**src/rtl/cc_miss_req_unit.sv**
```systemverilog
// Miss request unit: one 8x64 WRAP AR burst per accepted miss, address queued FWFT for the fill stage.
// AR valid the cycle after accept; accept stalls while an AR is pending or the outstanding-miss FIFO is full.

module cc_miss_addr_fifo #(
  parameter int W         = 32,
  parameter int DEPTH_LG2 = 2
) (
  input  logic                 clk,
  input  logic                 rst,
  input  logic                 push,
  input  logic [W-1:0]         push_data,
  input  logic                 pop,
  output logic [W-1:0]         rdata,
  output logic                 empty,
  output logic                 full
);
  localparam logic [DEPTH_LG2:0] DEPTH = {1'b1, {DEPTH_LG2{1'b0}}};

  logic [W-1:0]         mem [0:(1<<DEPTH_LG2)-1];
  logic [DEPTH_LG2-1:0] wptr;
  logic [DEPTH_LG2-1:0] rptr;
  logic [DEPTH_LG2:0]   count;
  logic                 do_pop;

  // A pop against an empty FIFO is dropped, even when a push lands on the same edge.
  assign do_pop = pop & (count != '0);
  assign empty  = (count == '0);
  assign full   = (count == DEPTH);
  assign rdata  = mem[rptr];

  always_ff @(posedge clk) begin
    if (push) mem[wptr] <= push_data;
  end

  always_ff @(posedge clk) begin
    if (rst) begin
      wptr  <= '0;
      rptr  <= '0;
      count <= '0;
    end else begin
      if (push)   wptr <= wptr + 1'b1;
      if (do_pop) rptr <= rptr + 1'b1;
      case ({push, do_pop})
        2'b10:   count <= count + 1'b1;
        2'b01:   count <= count - 1'b1;
        default: count <= count;
      endcase
    end
  end
endmodule

module cc_miss_req_unit #(
  parameter int FIFO_DEPTH_LG2 = 2
) (
  input  logic        clk,
  input  logic        rst,
  input  logic        miss_req_valid_i,
  input  logic [31:0] miss_req_addr_i,
  output logic        miss_req_ready_o,
  output logic        mem_arvalid_o,
  output logic [31:0] mem_araddr_o,
  output logic [3:0]  mem_arlen_o,
  output logic [2:0]  mem_arsize_o,
  output logic [1:0]  mem_arburst_o,
  input  logic        mem_arready_i,
  input  logic        miss_addr_fifo_rden_i,
  output logic [31:0] miss_addr_fifo_rdata_o,
  output logic        miss_addr_fifo_empty_o,
  output logic        miss_addr_fifo_full_o
);
  typedef enum logic {IDLE, AR_REQ} state_t;

  state_t      state;
  state_t      state_nxt;
  logic        accept;
  logic [31:0] line_addr;
  logic        addr_lsb_unused;

  assign line_addr       = {miss_req_addr_i[31:3], 3'b000};
  assign addr_lsb_unused = ^miss_req_addr_i[2:0];

  assign mem_arlen_o   = 4'd7;
  assign mem_arsize_o  = 3'd3;
  assign mem_arburst_o = 2'b10;

  always_comb begin
    state_nxt        = state;
    miss_req_ready_o = 1'b0;
    mem_arvalid_o    = 1'b0;
    accept           = 1'b0;
    case (state)
      IDLE: begin
        miss_req_ready_o = !miss_addr_fifo_full_o && !rst;
        accept           = miss_req_valid_i && miss_req_ready_o;
        if (accept) state_nxt = AR_REQ;
      end
      AR_REQ: begin
        mem_arvalid_o = 1'b1;
        if (mem_arready_i) state_nxt = IDLE;
      end
      default: state_nxt = IDLE;
    endcase
  end

  // Reset overrides a pending AR; the memory side never saw a handshake.
  always_ff @(posedge clk) begin
    if (rst) begin
      state        <= IDLE;
      mem_araddr_o <= '0;
    end else begin
      state <= state_nxt;
      if (accept) mem_araddr_o <= line_addr;
    end
  end

  cc_miss_addr_fifo #(
    .W         (32),
    .DEPTH_LG2 (FIFO_DEPTH_LG2)
  ) u_fifo (
    .clk       (clk),
    .rst       (rst),
    .push      (accept),
    .push_data (line_addr),
    .pop       (miss_addr_fifo_rden_i),
    .rdata     (miss_addr_fifo_rdata_o),
    .empty     (miss_addr_fifo_empty_o),
    .full      (miss_addr_fifo_full_o)
  );
endmodule

```
**config.mk**
```make
export PLATFORM = ihp-sg13g2
export DESIGN_NAME = cc_miss_req_unit
export DESIGN_NICKNAME = d
export VERILOG_FILES = /design/src/rtl/cc_miss_req_unit.sv
export SDC_FILE = /design/constraint.sdc
export NUM_CORES = 1
export LEC_CHECK = 0
export ABC_AREA = 1
export BUFFER_PORTS_ARGS = -buffer_cell sg13g2_buf_1
export CORE_MARGIN = 17
export CORE_UTILIZATION = 45
export CTS_BUF_LIST = sg13g2_buf_16
export CTS_CLUSTER_SIZE = 4
export DETAILED_ROUTE_END_ITERATION = 7
export MAX_ROUTING_LAYER = Metal4
export PLACE_DENSITY = 0.66
export SLEW_MARGIN = 20
export SYNTH_ARGS = -nofsm -noshare
export SYNTH_HDL_FRONTEND = slang
export SYNTH_HIERARCHICAL = 1
export SYNTH_SLANG_ARGS = --single-unit
```
**constraint.sdc**
```tcl
create_clock -name clk -period 3.8 [get_ports clk]
set_input_delay 0.76 -clock clk [delete_from_list [all_inputs] [get_ports clk]]
set_output_delay 0.76 -clock clk [all_outputs]
set_load 0.05 [all_outputs]
```
# After elaboration in Yosys (flattened, before gate mapping)
# Memories as Yosys holds them, arrays and structs flattened. A register that Yosys moved wholly into a read port is not among the register bits.
# Index checks and enable logic that the tools add are counted.
# Widths: inputs -> output; s select.
# totals
ff_bits	37
output_inout_bits	77
n_memories	1
input_bits	37
mem_bits_rw	116
wordCells	33
# classes
mux	11
n_reduce_logical	7
bitwise_logic	2
add_sub_neg	4
n_eq_ne	3
# memory_table
memory	words	word_bits	rd	rd_ports_with_merged_regs	wr	line_no	rtl
u_fifo.mem	4	29	1	1	1	19	logic [W-1:0] mem [0:(1<<DEPTH_LG2)-1];
# op_table
operator	n
$mux 1	7
$pmux 3 s2	1
$add 2x1->2 const B	2
$mux 2	2
$add 3x1->3 const B	1
$eq 3x3->1 const B	1
$logic_not 3->1	1
$reduce_bool 3->1	1
$sub 3x1->3 const B	1
$eq 2x1->1 const B	1
$eq 2x2->1 const B	1
$logic_and 1x1->1	2
$logic_not 1->1	2
$pmux 1 s2	1
$reduce_bool 2->1	1
$and 1x1->1	1
$not 1->1	1

# Depth between registers and ports, before layout
# Gate-level depths: netlist of run 1.
# depth
word_depth	7
depth_mapped	15
ltp_nobuf	12

# Cells and area by module
# Netlist of run 1, hierarchy kept.
# modules_own_cells
module	area_per_inst_um2	cells_each	instances	seq_area_each_um2
cc_miss_addr_fifo	11366.0	684	1	6711.5
cc_miss_req_unit	2799.6	184	1	1469.7

# Worst setup path before layout of run 1
# No wires, ideal clock.
# synth_timing
path_kind	input to output
start	in rst
end	out miss_req_ready_o
required_time_ns	3.040
stages	3
path_buffers	2
setup_slack_ns	1.548
t_arrival_ns	1.492
path_cell_list	buf_2 buf_1 nor3_1
# synth_via
elab_chain_len	3
# synth_lines
item	line_no	rtl
start: declaration	56	input logic rst,
$logic_not 1->1	93	miss_req_ready_o = !miss_addr_fifo_full_o && !rst;
$logic_and 1x1->1	93	
$mux 1	91	case (state)
end: declaration	59	output logic miss_req_ready_o,
# No other way between the ends.

==> out/metrics.yaml, run 1 <==
status: "complete, but fails checks"
violations: "max-fanout violations"
p_sw_mw: 1.95
finalSetupViolCount: 0
htree_levels: 5
gp_congestion: 0.650
cp_max_fo: 8
r2r-end: "u_fifo/mem[2][5]$_DFFE_PP_"
crit_path_end_kind: "primary output"
drv_fanout: 1
min_period_over_period_pct: 64.0
vias: 6444
nets: 1244
hold_class: "register to register"
drive_gt1_share_pct: 5.36
cts_setup_buffers: 0
intPower_mw: 5.34
io_buffers: 98
ant_nets: 0
rsz0062_at_grt: "no"
ys_seq_elements: 167
final_common_cell: "nand2_1"
path_class: "register to primary output"
fillers: 1656
grt_pass1_wl_um: 42200
drt_wl_total_um: 27100
cts_buffers: 49
max-slew-margin-rel_pct: 89.1
wl_per_cell_um: 22.4
clock-skew-final_ps: 3.59
ctsHoldBuffers: 0
combPwrFrac_pct: 20.7
worstSkewPairLatency_ps: 290
swShare_pct: 26.7
dr.pass1.iters: 5
rr_worst_depth: 13
path_clk_slew_ps: 20
layout_min_cycle_time_ps: 2430
multi_input_area_mm2: 0.00490
synth_cells: 868
power.density_mw_per_mm2: 399
coreArea_mm2: 0.0308
cts_resized: 0
worst_ep_required_time_ps: 3040
clock_sink_count: 167
wl_metal4_um: 540
die-height_um: 211
regArea_mm2: 0.00818
start_util_pct: 46.0
grt_pass1_vias: 6685
metal2_length_um: 13600
die_area_mm2: 0.0447
hold_viol: 0
avgSynthCellArea_um2: 16.3
layout_common_cells: "227 x nand2_1, 187 x buf_1, 173 x tiehi, 167 x dfrbpq_1, 98 x a21oi_1"
slew_viol_final: 0
antenna_cells: 0
clkPwrFrac_pct: 35.1
drt_iter0_markers: 329
overflow: 0
clock_path_buffers: 3
area_growth_pct: 28.9
holdPathEnd: "u_fifo/mem[0][21]$_DFFE_PP_"
die_width_um: 211
max_freq_mhz: 411
hold_slack_ps: 286
crit_arrival_ps: 1670
start_kind: "register"
grtUsageTotal_pct: 11.2
r2r_slack_ps: 1870
p_leak_nw: 891
topRoutingLayerUsed: "Metal4"
route.detailed.drc: 0
dp.final_hpwl_um: 20400
ios: 114
synth_seq_area_share_pct: 57.8
reg2reg_from: "u_fifo/count[0]$_SDFFE_PP0P_"
hold_depth: 2
routed-wl-metal3_um: 13000
cts_tree: "done"
cts-root-buf: "buf_16"
antenna_found_initial: 0
grt_max_degree: 17
yosysWarnings: 4
tap-cell-count: 0
tightestPinTransition_ps: 273
cap_violations: 0
power_frac_seq_pct: 44.2
via_per_inst: 5.32
vdd_drop_max_v: 0.00535
tns_ps: 0
synth_area_mm2: 0.0142
rows: 46
min_from: "u_fifo/mem[0][21]$_DFFE_PP_"
yosysUniqueCellTypes: 24
metrics by stage:
stage	worst slack [ps]	total power, mW	utilization (%)	instance area, um2	std cells
after floorplan	1550	4.36	-	15500	1047
after global placement	1240	4.73	51.9	16000	1156
after detailed placement	1200	4.76	51.9	16000	1156
after CTS	1330	7.34	59.3	18300	1212
after global routing	1230	7.58	59.3	18300	1212
final	1370	7.29	59.3	18300	1212
critical path, stage by stage (launching register included):
cell and delay, ps:
dfrbpq_1 180, buf_1 170, buf_1 200, buf_1 190
buf_1 190, a21oi_1 100, a22oi_1 110, buf_1 240
state kept, by name, summed over array words and instances, names as in the netlist, named ones only:
name / count
mem_araddr_o: 29
state: 1
u_fifo/count: 3
u_fifo/wptr: 2
u_fifo/rptr: 2
u_fifo/mem: 128
kinds of logic (layout without fill, tap and decap cells):
| kind of cell | count (synthesis) | count (layout) | synth area share, % |
|---|---|---|---|
| AOI/OAI and AO/OA | 227 | 227 | 14.9 |
| xor gates and xnor gates | 1 | 1 | 0.102 |
| buffers and inverters | 121 | 286 | 7.52 |
| DFF | 167 | 167 | 57.8 |
| other | 3 | 182 | 0.154 |
| and+or+nand+nor | 349 | 349 | 19.5 |
power by group through the flow:
stage / Combinational, mW / Sequential, mW / Clock (mW)
2_1_floorplan: 1.09 / 3.27 / 0
3_3_place_gp: 1.50 / 3.23 / 0
3_5_place_dp: 1.52 / 3.24 / 0
4_1_cts: 1.53 / 3.23 / 2.58
5_1_grt: 1.66 / 3.26 / 2.66
6_report: 1.51 / 3.22 / 2.56
area by class of cell:
| type | instances | share of cell area, % |
|---|---|---|
| tie cells | 182 | 7.23 |
| inverters | 43 | 1.31 |
| clock inverters | 7 | 0.209 |
| flip-flops and latches | 167 | 44.8 |
| clock buffers | 49 | 12.2 |
| repair buffers | 187 | 7.43 |
| multi-input cells | 577 | 26.8 |
per-layer routing:
| layer | track usage, % | vias up |
|---|---|---|
| Metal1 | - | 3495 |
| Metal3 | 14.1 | 101 |
| Metal4 | 0 | 0 |
| Metal5 | - | - |
| Metal2 | 18.8 | 2848 |
worst max path at each step:
stage / start / to / slack [ps] / depth (start not counted)
floorplan: rst / miss_req_ready_o / 1550 / 3
global placement: rst / u_fifo/mem[2][18]$_DFFE_PP_ / 1240 / 11
detailed placement: rst / u_fifo/mem[0][18]$_DFFE_PP_ / 1200 / 11
CTS: register / miss_addr_fifo_rdata_o[12] / 1330 / 7
global route: register / miss_addr_fifo_rdata_o[12] / 1230 / 7
finish: register / miss_addr_fifo_rdata_o[12] / 1370 / 7
synthesized netlist by cell type:
cell,n,area [um2]
nand2_2,7,76.2
xnor2_1,1,14.5
nor2_2,5,54.4
buf_1,31,225
tiehi,2,14.5
inv_2,3,21.8
nand2_1,227,1650
dfrbpq_1,167,8180
a22oi_1,32,347
buf_8,3,70.8
nand4_1,29,316
a21oi_1,98,889
o21ai_1,97,880
tielo,1,7.26
buf_2,20,181
and2_1,1,9.07
nor2b_1,31,281
inv_1,40,218
nand3_1,4,36.3
buf_4,24,348
nand2b_1,2,18.1
nor2b_2,1,12.7
nor3_1,6,54.4
nor2_1,36,261
Power figures use the tool's default switching activity.
==> inputs of run 2 (changes only) <==
ABC_AREA = 0   (was 1)
PLACE_DENSITY = 0.69   (was 0.66)
clock period = 2 ns   (was 3.8 ns; I/O delays follow)
==> out/metrics.yaml, run 2 <==
status: "complete, but fails checks"
violations: "max-fanout violations"
synth_most_common_cell: "dfrbpq_1"
crit_path_end_kind: "primary output"
grtUsageTotal_pct: 10.3
max-slew-margin-rel_pct: 88.0
yosys-top-cells-count: "167 x dfrbpq_1, 157 x mux2_1, 62 x nor2b_1"
tns_ps: 0
post_layout_nonfiller_instances: 859
final_area_mm2: 0.0183
cpLargestDelayFamily: "buffers and inverters"
wl_per_cell_um: 27.8
die-height_um: 210
avgSynthCellArea_um2: 27.0
vias: 4557
ios: 114
cts-root-buf: "buf_16"
regArea_mm2: 0.00818
swShare_pct: 19.0
reg_top3: "u_fifo/mem (128), mem_araddr_o (29), u_fifo/count (3)"
yosysWarnings: 4
crit_slowest_cell: "dfrbpq_1"
layout_common_cells: "173 x tiehi, 167 x dfrbpq_1, 157 x mux2_1, 119 x buf_1, 62 x nor2b_1"
yosysUniqueCellTypes: 30
cts_tree: "done"
p_leak_nw: 864
finalSetupViolCount: 0
rsz0062_at_grt: "no"
nets: 891
clkPwrFrac_pct: 41.2
cp_max_fo: 8
worstPathCellList: "buf_2 -> mux4_1 -> buf_1"
via_per_inst: 5.31
ys_seq_elements: 167
htree_levels: 5
die_width_um: 210
fillers: 1410
ant_nets: 0
drt_iter0_markers: 177
io_buffers: 98
synth_cells: 513
path_class: "register to primary output"
cts_setup_buffers: 0
gp_congestion: 0.650
synth_seq_area_share_pct: 59.0
synth_top_area_cell: "dfrbpq_1"
wl_metal4_um: 237
reg2reg_from: "u_fifo/count[1]$_SDFFE_PP0P_"
synth_top_area_share_pct: 59.0
p_sw_mw: 2.23
ctsHoldBuffers: 0
die_area_mm2: 0.0439
tightestPinTransition_ps: 301
synth_area_mm2: 0.0139
power.density_mw_per_mm2: 641
metal2_length_um: 13000
combPwrFrac_pct: 12.5
clock_sink_count: 167
cap_violations: 0
placed_area_mm2: 0.0161
topRoutingLayerUsed: "Metal4"
grt_pass1_vias: 5234
grt_max_degree: 17
largest_reg_flops: 128
start_kind: "register"
drv_fanout: 1
synth-main-ff-cell: "dfrbpq_1"
min_period_over_period_pct: 89.8
drt_wl_total_um: 23900
r2r-end: "u_fifo/mem[1][22]$_DFFE_PP_"
clock-skew-final_ps: 4.06
route.detailed.drc: 0
antenna_cells: 0
multi_input_area_mm2: 0.00505
clock_path_buffers: 3
hold_depth: 1
overflow: 0
cts_buffers: 49
tap-cell-count: 0
cts_resized: 0
max_freq_mhz: 557
dp.final_hpwl_um: 17800
yosys-top-cells-area: "dfrbpq_1 59%, mux2_1 21%, mux4_1 8.8%"
hold_viol: 0
start_util_pct: 46.5
path_clk_slew_ps: 20
cp.buffers_inverters: 2
routed-wl-metal3_um: 10700
top_register: "u_fifo/mem"
vdd_drop_max_v: 0.00743
dr.pass1.iters: 4
slew_viol_final: 0
antenna_found_initial: 0
rr_worst_depth: 7
layout_min_cycle_time_ps: 1800
r2r_slack_ps: 240
grt_pass1_wl_um: 37200
cp_slowest_stage_delay_ps: 330
power_frac_seq_pct: 46.3
intPower_mw: 9.52
rows: 45
final_common_cell: "tiehi"
coreArea_mm2: 0.0298
worstSkewPairLatency_ps: 290
crit_arrival_ps: 1400
holdPathEnd: "u_fifo/mem[1][27]$_DFFE_PP_"
min_from: "u_fifo/mem[1][27]$_DFFE_PP_"
worst_ep_required_time_ps: 1600
placed_cells: 803
area_growth_pct: 32.2
drive_gt1_share_pct: 9.90
hold_class: "register to register"
[run 2: cell types whose count changed in the layout (fill, tap and decap cells not counted), sizes merged, moves of 29 or more]
cell,before,now
nand2,234,2
mux2,0,157
a22oi,32,0
nor2b,32,62
o21ai,97,3
mux4,0,32
nand4,29,0
inv,50,11
a21oi,98,5
buf,236,200
nor2,41,6
[run 2: logic make-up (layout without fill, tap and decap cells)]
group                  after synthesis  in the layout  share of synthesized area (%)
multiplexers                       189            189                           29.3
flip-flops                         167            167                           59.0
AND/OR/NAND/NOR                     88             88                           6.05
buffers and inverters               53            211                           4.42
AO/OA/AOI/OAI                       10             10                          0.720
other                                3            191                          0.157
XOR/XNOR                             3              3                          0.314
[run 2: cell type report]
type                            count  area share, %
Tie cell                          191           7.56
Multi-Input combinational cell    290           27.5
Inverter                            4          0.119
Clock buffer                       49           12.1
Clock inverter                      7          0.208
Timing Repair Buffer              151           7.84
Sequential cell                   167           44.6
[run 2: how the worst max path moves through the flow]
stage                                       startpoint                           to  slack (ps)  cells after the start
after CTS                                     register   miss_addr_fifo_rdata_o[27]         150                      3
after floorplan           u_fifo/count[2]$_SDFFE_PP0P_  u_fifo/mem[3][10]$_DFFE_PP_         220                      9
after detailed placement                           rst   u_fifo/mem[1][8]$_DFFE_PP_         180                      6
after global placement                miss_req_valid_i  u_fifo/mem[1][24]$_DFFE_PP_         240                      7
final                                         register   miss_addr_fifo_rdata_o[31]         200                      3
after global routing      u_fifo/count[1]$_SDFFE_PP0P_   u_fifo/mem[1][8]$_DFFE_PP_          60                      7
[run 2: stage by stage]
stage	worst slack [ps]	power, mW	hold WS (ps)	utilization [%]
5_1_grt	56.3	12.1	323	61.5
2_1_floorplan	219	6.48	287	-
6_report	204	11.8	313	61.5
3_5_place_dp	180	6.95	309	53.9
3_3_place_gp	242	6.90	303	53.9
4_1_cts	152	11.8	317	61.5
[run 2: power by group through the flow]
stage | logic, mW | registers, mW | clock network (mW)
4_1_cts | 1.49 | 5.45 | 4.89
3_5_place_dp | 1.48 | 5.48 | 0
3_3_place_gp | 1.46 | 5.44 | 0
6_report | 1.47 | 5.44 | 4.84
2_1_floorplan | 1.02 | 5.46 | 0
5_1_grt | 1.56 | 5.48 | 5.03
[run 2: metal layers]
layer   up-vias  GRT usage [%]
Metal1     2489              -
Metal2     2036           18.2
Metal3       32           12.1
Metal4        0         0.0502
Metal5        -              -
[run 2: worst register-to-register path, delay by kind of cell (launching register included)]
kind / cells / stage delay [ps]
buffers and inverters: 1 / 270
flip-flops: 1 / 250
multiplexers: 1 / 210
AND/OR/NAND/NOR: 5 / 910
==> inputs of run 3 (changes only) <==
CELL_PAD_IN_SITES_DETAIL_PLACEMENT = 0   (was not set)
CELL_PAD_IN_SITES_GLOBAL_PLACEMENT = 1   (was not set)
PLACE_DENSITY = not set   (was 0.69)
PLACE_DENSITY_LB_ADDON = 0.1   (was not set)
==> out/metrics.yaml, run 3 (synthesized netlist as in run 2, its figures left out) <==
drt_wl_total_um: 23800
cts_tree: "done"
dp_slack_ps: 230
intPower_mw: 9.38
final_common_cell: "tiehi"
fillers: 1425
r2r-end: "u_fifo/mem[0][29]$_DFFE_PP_"
grtUsageTotal_pct: 10.2
ctsHoldBuffers: 0
reg_top3: "u_fifo/mem (128), mem_araddr_o (29), u_fifo/count (3)"
placed_cells: 802
path_clk_slew_ps: 20
htree_levels: 5
clock-skew-final_ps: 3.06
min_from: "u_fifo/mem[1][6]$_DFFE_PP_"
hold_class: "register to register"
die_width_um: 210
max-slew-margin-rel_pct: 86.9
tns_ps: 0
cp_max_fo: 8
swShare_pct: 19.0
die_area_mm2: 0.0439
vias: 4486
ios: 114
grt_max_degree: 17
max_freq_mhz: 554
power_frac_seq_pct: 47.0
routed-wl-metal3_um: 10600
gp_congestion: 0.636
slew_viol_final: 0
status: "complete, but fails checks"
p_leak_nw: 877
grt_pass1_vias: 5267
start_kind: "register"
cts-root-buf: "buf_16"
start_util_pct: 46.5
cts_setup_buffers: 0
placed_area_mm2: 0.0158
rows: 45
vdd_drop_max_v: 0.0104
p_sw_mw: 2.20
wl_metal4_um: 78
dp.final_hpwl_um: 17900
setup_ws_ps: 196
io_buffers: 98
post_layout_nonfiller_instances: 858
hold_slack_ps: 312
violations: "max-fanout violations"
hold_viol: 0
layout_min_cycle_time_ps: 1800
antenna_found_initial: 0
drv_fanout: 1
rsz0062_at_grt: "no"
wl_per_cell_um: 27.8
nets: 890
power.density_mw_per_mm2: 642
overflow: 0
drt_iter0_markers: 161
grt_pass1_wl_um: 37200
top_register: "u_fifo/mem"
hold_depth: 1
crit_path_end_kind: "primary output"
die-height_um: 210
combPwrFrac_pct: 11.2
min_period_over_period_pct: 90.2
holdPathEnd: "u_fifo/mem[1][6]$_DFFE_PP_"
via_per_inst: 5.23
route.detailed.drc: 0
dr.pass1.iters: 4
coreArea_mm2: 0.0298
fin_util_pct: 60.5
rr_worst_depth: 8
cts_buffers: 49
reg2reg_from: "u_fifo/count[1]$_SDFFE_PP0P_"
metal2_length_um: 13100
drive_gt1_share_pct: 8.51
clock_path_buffers: 3
area_growth_pct: 30.1
worst_ep_required_time_ps: 1600
layout_common_cells: "173 x tiehi, 167 x dfrbpq_1, 157 x mux2_1, 130 x buf_1, 62 x nor2b_1"
path_class: "register to primary output"
crit_arrival_ps: 1400
tightestPinTransition_ps: 329
antenna_cells: 0
cts_resized: 0
power_mw: 11.6
clkPwrFrac_pct: 41.8
r2r_slack_ps: 270
worstSkewPairLatency_ps: 280
largest_reg_flops: 128
tap-cell-count: 0
cap_violations: 0
finalSetupViolCount: 0
final_area_mm2: 0.0180
ant_nets: 0
clock_sink_count: 167
## run 3: changes by cell type in the layout (fill, tap and decap cells not counted)
cell   delta
buf_8    -18
buf_1    +11
buf_4     -2
buf_2     +8
## run 3: final cells by class
type	instances	area (um2)	share of cell area, %
inverters	4	21.8	0.121
clock buffers	49	2220	12.3
clock inverters	7	38.1	0.211
flip-flops and latches	167	8180	45.4
tie cells	191	1390	7.69
multi-input cells	290	5050	28.0
repair buffers	150	1140	6.30
## run 3: layer usage
layer | vias to the layer above | part of all wire, % | global-route usage, %
Metal1 | 2480 | - | -
Metal2 | 1996 | 55 | 18.2
Metal3 | 10 | 45 | 12.0
Metal4 | 0 | 0.33 | 0
Metal5 | - | 0 | -
## run 3: power by group through the flow
stage          Combinational, mW  Clock, mW  Sequential [mW]
2_1_floorplan               1.02          0             5.46
5_1_grt                     1.39       5.04             5.48
3_5_place_dp                1.30          0             5.47
6_report                    1.30       4.84             5.44
4_1_cts                     1.32       4.90             5.44
3_3_place_gp                1.29          0             5.44
## run 3: critical path, stage by stage (launching register included)
cell,delay (ps)
dfrbpq_1,320
buf_2,280
mux4_1,320
buf_1,200
## run 3: how the worst max path moves through the flow
stage,slack (ps),to
after floorplan,220,u_fifo/mem[3][10]$_DFFE_PP_
after global placement,270,u_fifo/mem[0][10]$_DFFE_PP_
after detailed placement,230,u_fifo/mem[0][3]$_DFFE_PP_
after CTS,100,miss_addr_fifo_rdata_o[0]
after global routing,80,miss_addr_fifo_rdata_o[0]
final,200,miss_addr_fifo_rdata_o[0]
